==> config.mk <==
export PLATFORM = ihp-sg13g2
export DESIGN_NAME = instruction_dump_tx
export DESIGN_NICKNAME = d
export VERILOG_FILES = /design/src/rtl/instruction_dump_tx.sv
export SDC_FILE = /design/constraint.sdc
export NUM_CORES = 1
export LEC_CHECK = 0
export ABC_CLOCK_PERIOD_IN_PS = 1400
export BUFFER_PORTS_ARGS = -buffer_cell sg13g2_buf_2
export CAP_MARGIN = 20
export CELL_PAD_IN_SITES_DETAIL_PLACEMENT = 0
export CELL_PAD_IN_SITES_GLOBAL_PLACEMENT = 1
export CORE_MARGIN = 35
export CORE_UTILIZATION = 46
export CTS_CLUSTER_SIZE = 4
export DETAILED_ROUTE_END_ITERATION = 10
export PLACE_DENSITY = 0.85
export RECOVER_POWER = 50
export REMOVE_ABC_BUFFERS = 1
export SYNTH_ARGS = -nofsm -noshare
export SYNTH_HDL_FRONTEND = slang
export SYNTH_SLANG_ARGS = --single-unit
==> constraint.sdc <==
create_clock -name CLK -period 1.4 [get_ports CLK]
set_input_delay 0.14 -clock CLK [delete_from_list [all_inputs] [get_ports CLK]]
set_output_delay 0.14 -clock CLK [all_outputs]
set_load 0.01 [all_outputs]
==> src/rtl/instruction_dump_tx.sv <==
// Instruction store read-back: walks memory 0..WORDS-1 and sends each 16-bit word over an
// 8N1 UART, high byte first.
module instruction_dump_tx #(
    parameter int unsigned CLKS_PER_BIT = 868,
    parameter int unsigned ADDR_WIDTH   = 5,
    parameter int unsigned WORDS        = 32
) (
    input  logic                  CLK,
    input  logic                  RST,
    input  logic                  start,
    output logic [ADDR_WIDTH-1:0] read_addr,
    input  logic [15:0]           read_data,
    output logic                  UART_RXD_OUT,
    output logic                  busy,
    output logic                  done
);

    localparam int unsigned BAUD_W = (CLKS_PER_BIT > 1) ? $clog2(CLKS_PER_BIT) : 1;
    localparam logic [BAUD_W-1:0] BAUD_LAST = BAUD_W'(CLKS_PER_BIT - 1);
    localparam logic [ADDR_WIDTH-1:0] ADDR_LAST = ADDR_WIDTH'(WORDS - 1);

    typedef enum logic [2:0] {StIdle, StLoad, StStart, StData, StStop} state_t;

    state_t            state;
    logic [BAUD_W-1:0] baud_cnt;
    logic [2:0]        bit_idx;
    logic              byte_sel;  // 1 while the high byte of hold is on the line
    logic [15:0]       hold;
    logic [7:0]        cur_byte;
    logic              baud_tick;

    assign cur_byte  = byte_sel ? hold[15:8] : hold[7:0];
    assign baud_tick = (baud_cnt == BAUD_LAST);

    always_ff @(posedge CLK) begin
        if (RST) begin
            state        <= StIdle;
            baud_cnt     <= '0;
            bit_idx      <= '0;
            byte_sel     <= 1'b0;
            hold         <= '0;
            read_addr    <= '0;
            UART_RXD_OUT <= 1'b1;
            busy         <= 1'b0;
            done         <= 1'b0;
        end else begin
            done <= 1'b0;
            unique case (state)
                StIdle: begin
                    UART_RXD_OUT <= 1'b1;
                    if (start) begin
                        state     <= StLoad;
                        busy      <= 1'b1;
                        read_addr <= '0;
                    end
                end
                StLoad: begin
                    hold         <= read_data;
                    byte_sel     <= 1'b1;
                    baud_cnt     <= '0;
                    UART_RXD_OUT <= 1'b0;
                    state        <= StStart;
                end
                StStart: begin
                    if (baud_tick) begin
                        baud_cnt     <= '0;
                        bit_idx      <= '0;
                        UART_RXD_OUT <= cur_byte[0];
                        state        <= StData;
                    end else begin
                        baud_cnt <= baud_cnt + BAUD_W'(1);
                    end
                end
                StData: begin
                    if (baud_tick) begin
                        baud_cnt <= '0;
                        if (bit_idx == 3'd7) begin
                            UART_RXD_OUT <= 1'b1;
                            state        <= StStop;
                        end else begin
                            bit_idx      <= bit_idx + 3'd1;
                            UART_RXD_OUT <= cur_byte[bit_idx + 3'd1];
                        end
                    end else begin
                        baud_cnt <= baud_cnt + BAUD_W'(1);
                    end
                end
                StStop: begin
                    if (baud_tick) begin
                        baud_cnt <= '0;
                        if (byte_sel) begin
                            // Low byte follows immediately, no idle cycle.
                            byte_sel     <= 1'b0;
                            UART_RXD_OUT <= 1'b0;
                            state        <= StStart;
                        end else if (read_addr < ADDR_LAST) begin
                            read_addr <= read_addr + ADDR_WIDTH'(1);
                            state     <= StLoad;
                        end else begin
                            state <= StIdle;
                            busy  <= 1'b0;
                            done  <= 1'b1;
                        end
                    end else begin
                        baud_cnt <= baud_cnt + BAUD_W'(1);
                    end
                end
                default: state <= StIdle;
            endcase
        end
    end

endmodule

==> results of run 1 <==
layout by cell type (no fill, tap or decap), types with 7 or more instances in the layout:
cell type and instances:
mux2_1 9, tiehi 41, and2_1 7, inv_1 19, nor2_1 26, nor4_1 8
a21oi_1 25, nand4_1 9, o21ai_1 10, buf_2 20, nor3_1 10, buf_1 30
xor2_1 7, buf_4 9, nand2_1 43, dfrbpq_1 41
sequential cells by signal (all words and copies together) (netlist names):
register,flops
UART_RXD_OUT,1
baud_cnt,10
bit_idx,3
busy,1
byte_sel,1
done,1
hold,16
read_addr,5
state,3
repair_timing:
item                                   4_1_cts  5_1_grt
gates resized for setup                      0        1
setup buffers                                0        1
endpoints found under the hold margin        0        0
setup endpoints to repair                    0       12
cell families after synthesis:
family,synth area share
buffers and inverters,0.05305
DFF,0.4813
AOI/OAI and AO/OA,0.1134
muxes,0.04392
other,0.001739
and+or+nand+nor,0.2718
xor gates and xnor gates,0.03478
routing by layer:
layer,vias to the layer above,global-route usage
Metal5,-,0
Metal4,4,0
Metal3,29,0.06053
Metal2,864,0.1008
Metal1,1092,-
area by class of cell:
type	instances	share of cell area
sequential	41	0.4123
multi-input combinational	197	0.3966
timing repair buffer	50	0.08194
tie	41	0.06108
clock buffer	9	0.02682
inverter	12	0.01341
clock inverter	7	0.007821
critical path: stages, from the launching register on:
cell and delay [ps]:
dfrbpq_1 240, and2_2 160, nand4_1 90, buf_2 110, or2_1 120, buf_1 130
o21ai_1 110, nand3_1 110, a21oi_2 80
power by group through the flow:
stage / Clock, mW / Combinational [mW] / Sequential [mW]
4_1_cts: 0.545 / 0.857 / 1.92
3_3_place_gp: 0 / 0.847 / 1.93
5_1_grt: 0.596 / 0.939 / 1.93
3_5_place_dp: 0 / 0.854 / 1.94
2_1_floorplan: 0 / 0.558 / 1.95
6_report: 0.525 / 0.840 / 1.91
worst paths after layout:
kind | from | to | slack, ps
worst max-delay path | baud_cnt[0] | read_addr[3] | 140
worst min-delay path | RST | hold[9] | 60
worst max register to register | baud_cnt[0] | read_addr[3] | 140
worst min register to register | hold[3] | hold[3] | 300
==> run_results.csv, run 1 <==
group,metric,value,unit
status,status,"completed",
power_and_ir_drop,clkPwrFrac,0.160,
layout,seq_area,2009,um2
grt,gr-total-overflow,0,
timing,finalCritPeriodShare,0.9024,
timing,min_period,1263,ps
drt,remaining_drc_errors,0,
floorplanning,io_pins,27,
yosys,synth_warnings,1,
placement,dp_cells,340,
grt,antenna_found_initial,0,
clock_tree,htree_levels,3,
power_and_ir_drop,power.density,672.5,nW/um2
drt,drtPass1Iterations,4,
placement,io_buffer_count,26,
timing,rsz0062_at_grt,"false",
drt,wl_metal4,87,um
yosys,syn_inst,268,
placement,gp_congestion,0.4816,
clock_tree,cts_sinks,41,
power_and_ir_drop,pwr-share-comb,0.256,
power_and_ir_drop,peakVddDrop,4.297,mV
yosys,ys.flop_type,"dfrbpq_1",
drt,vias,1989,
floorplanning,die_area,27310,um2
placement,dp_worst_setup_slack,70.62,ps
placement,hpwl,5.896,mm
worst_setup_path,worst_setup_path_end_kind,"register",
clock_tree,cts_tree,"built",
power_and_ir_drop,p_sw_frac,0.2606,
floorplanning,start_util,0.4840,
floorplanning,n_tap_cell,0,
drt,drt-initial-drc-count,86,
grt,grt_usage,0.03927,
worst_setup_path,path_max_fanout,6,
worst_setup_path,crit_arrival,1370,ps
yosys,synth.cells.most_frequent,"nand2_1 (43), dfrbpq_1 (41), a21oi_1 (25), nor2_1 (25), inv_1 (12)",
layout,syn2layout_area_growth,16.74,%
placement,placed_area,4716,um2
yosys,ys_top_cells_by_area,"dfrbpq_1 (48%), nand2_1 (7.5%), a21oi_1 (5.4%)",
worst_setup_path,startpoint_type,"register",
worst_hold_path,holdCritPathClass,"input pin to register",
job,maxCapViolCount,0,
timing,drv_fanout,0,
yosys,ys_seq_area_frac,0.4813,
clock_tree,hold_buffers,0,
drt,drt_wl_total,7.559,mm
layout,multi_input_area,1932,um2
worst_setup_path,worst_r2r_path_depth,8,
timing,setup_tns,0,ps
layout,fin_area,4872,um2
drt,metal2_length,4.179,mm
layout,antenna_cells,0,
drt,avgViaCountPerCell,5.571,
power_and_ir_drop,power,3.276,mW
grt,grt_pass1_wl,12.09,mm
yosys,synth_area,4173,um2
drt,wl_metal3,3.256,mm
drt,wl_per_cell,21.17,um
yosys,synth_area_per_cell,15.57,um2
timing,tightest_slew,284.8,ps
timing,hold_slack,61.41,ps
layout,fillers,509,
yosys,ys_ff_latch,41,
clock_tree,numCtsBuffers,9,
yosys,synth_top_area_cell,"dfrbpq_1",
grt,grt_max_degree,9,
timing,skew,2.550,ps
timing,setup_violations,0,
floorplanning,die_w,165.2,um
worst_hold_path,holdPathStages,2,
worst_setup_path,critPathKind,"register to register",
clock_tree,path_clk_slew,40,ps
floorplanning,dieHeight,165.2,um
clock_tree,clk_latency,230,ps
timing,hold_viol,0,
layout,nNetsFinal,371,
layout,drive_gt1_frac,0.09804,
timing,fin_ws,136.7,ps
drt,top_layer,"Metal5",
drt,detail-route-antenna-nets,0,
timing,relSlewSlack,0.8864,
yosys,ys_types,32,
floorplanning,row_count,24,
power_and_ir_drop,p_sw,0.8537,mW
floorplanning,core_area,8622,um2
timing,slew_violations,0,
yosys,yosysMostFrequentCell,"nand2_1",
power_and_ir_drop,seqPwrFrac,0.584,
clock_tree,clock-root-buffer,"buf_4",
power_and_ir_drop,leakage,245.6,nW
worst_setup_path,required,1510,ps
clock_tree,cts_buffer_depth,2,
layout,post-route-util,0.5650,
grt,grt_pass1_vias,2004,
layout,instances_no_fill,357,
power_and_ir_drop,internal_power,2.422,mW
yosys,synth_top_area_frac,0.4813,
timing,fmax,0.7916,GHz
(Power assumes the default switching activity.)
==> inputs of run 2 (changes only) <==
MAX_ROUTING_LAYER = Metal4   (was unset)
SETUP_SLACK_MARGIN = 0.02   (was unset)
==> run_results.csv, run 2 (same netlist as run 1, synthesis figures left out) <==
group,metric,value,unit
status,status,"completed",
floorplanning,dieHeight,165.2,um
layout,drive_gt1_frac,0.09804,
clock_tree,clk_latency,230,ps
layout,reg_top3,"hold: 16 flops, baud_cnt: 10 flops, read_addr: 5 flops",
layout,fillers,509,
grt,grt_pass1_wl,12.10,mm
power_and_ir_drop,leakage,245.6,nW
layout,fin_area,4872,um2
layout,layout_common_cells,"nand2_1 (43), dfrbpq_1 (41), tiehi (41)",
clock_tree,cts_buffer_depth,2,
worst_setup_path,critPathKind,"register to register",
timing,setup_tns,0,ps
floorplanning,die_w,165.2,um
worst_hold_path,holdCritPathClass,"input pin to register",
drt,drtPass1Iterations,4,
clock_tree,path_clk_slew,40,ps
grt,grt_max_degree,9,
floorplanning,start_util,0.4840,
worst_setup_path,r2r_start,"state[1]",
floorplanning,io_pins,27,
power_and_ir_drop,power.density,672.4,nW/um2
layout,largest_register_ffs,16,
floorplanning,n_tap_cell,0,
timing,finalCritPeriodShare,0.9056,
clock_tree,clock-root-buffer,"buf_4",
drt,avgViaCountPerCell,5.527,
grt,gr-total-overflow,0,
timing,rsz0062_at_grt,"false",
layout,post-route-util,0.5650,
placement,placed_area,4716,um2
placement,io_buffer_count,26,
timing,slew_violations,0,
grt,use_metal3,0.06053,
grt,metal4_usage,0,
layout,syn2layout_area_growth,16.74,%
timing,hold_viol,0,
clock_tree,hold_buffers,0,
grt,grt_usage,0.05435,
worst_setup_path,worst_setup_path_end_kind,"register",
worst_hold_path,worstHoldStart,"RST",
worst_setup_path,startpoint_type,"register",
drt,remaining_drc_errors,0,
placement,hpwl,5.896,mm
worst_hold_path,holdPathStages,2,
job,maxCapViolCount,0,
clock_tree,numCtsBuffers,9,
floorplanning,core_area,8622,um2
worst_setup_path,path_max_fanout,7,
clock_tree,htree_levels,3,
layout,top_register,"hold",
worst_setup_path,required,1480,ps
timing,drv_fanout,0,
placement,gp_congestion,0.5940,
worst_setup_path,crit_start,"state[1]",
timing,fmax,0.7888,GHz
drt,wl_per_cell,21.11,um
power_and_ir_drop,peakVddDrop,4.306,mV
floorplanning,die_area,27310,um2
timing,setup_violations,0,
grt,use_metal2,0.1008,
timing,min_period,1268,ps
timing,tightest_slew,285.9,ps
layout,antenna_cells,0,
clock_tree,cts_sinks,41,
drt,detail-route-antenna-nets,0,
worst_setup_path,crit_arrival,1350,ps
clock_tree,cts_tree,"built",
timing,skew,2.736,ps
timing,relSlewSlack,0.8860,
grt,antenna_found_initial,0,
floorplanning,row_count,24,
drt,drt-initial-drc-count,92,
grt,top_usage_layer,"Metal2",
layout,nNetsFinal,371,
worst_setup_path,worst_r2r_path_depth,5,
drt,drt_wl_total,7.535,mm
layout,layout_commonest_cell,"nand2_1",
grt,grt_pass1_vias,2023,
drt,vias,1973,
run 2: cell counts in the layout (fill, tap and decap cells not counted):
Identical to the previous run, type by type.
run 2: timing repair:
| action | in CTS | in global routing |
|---|---|---|
| setup buffers | 0 | 1 |
| resized for setup | 0 | 1 |
| setup endpoints to repair | 0 | 12 |
run 2: layout make-up:
class | count | area [um2] | area share
tie | 41 | 297.6 | 0.06108
inverter | 12 | 65.32 | 0.01341
clock inverter | 7 | 38.10 | 0.007821
timing repair buffer | 50 | 399.2 | 0.08194
clock buffer | 9 | 130.6 | 0.02682
sequential | 41 | 2009 | 0.4123
multi-input combinational | 197 | 1932 | 0.3966
run 2: stage by stage:
step | instances | total power, mW | setup WS, ps | hold WS, ps
6_report | 357 | 3.276 | 132.2 | 63.10
5_1_grt | 357 | 3.460 | 12.84 | 49.22
4_1_cts | 356 | 3.318 | 56.83 | 55.09
3_5_place_dp | 340 | 2.792 | 70.62 | 290.2
3_3_place_gp | 340 | 2.780 | 119.2 | 285.3
2_1_floorplan | 291 | 2.509 | 162.8 | 189.9
run 2: layer usage:
| layer | routed length (um) | vias up |
|---|---|---|
| Metal1 | - | 1095 |
| Metal2 | 4133 | 861 |
| Metal3 | 3286 | 17 |
| Metal4 | 116 | 0 |
| Metal5 | 0 | - |
run 2: final timing paths:
check                  end  slack, ps
setup / recovery  state[1]        130
hold / removal     hold[9]         60
hold reg to reg    hold[5]        300
setup reg to reg  state[1]        130
run 2: where the power goes:
part / internal, mW / switching, mW
Combinational: 0.351 / 0.491
Sequential: 1.82 / 0.0912
Clock: 0.251 / 0.271
Total: 2.42 / 0.853
run 2: critical path: stages, from the launching register on:
cell      delay, ps
dfrbpq_1        230
nor2_1          260
and2_1          190
or2_1           130
a221oi_1        140
a221oi_1        170
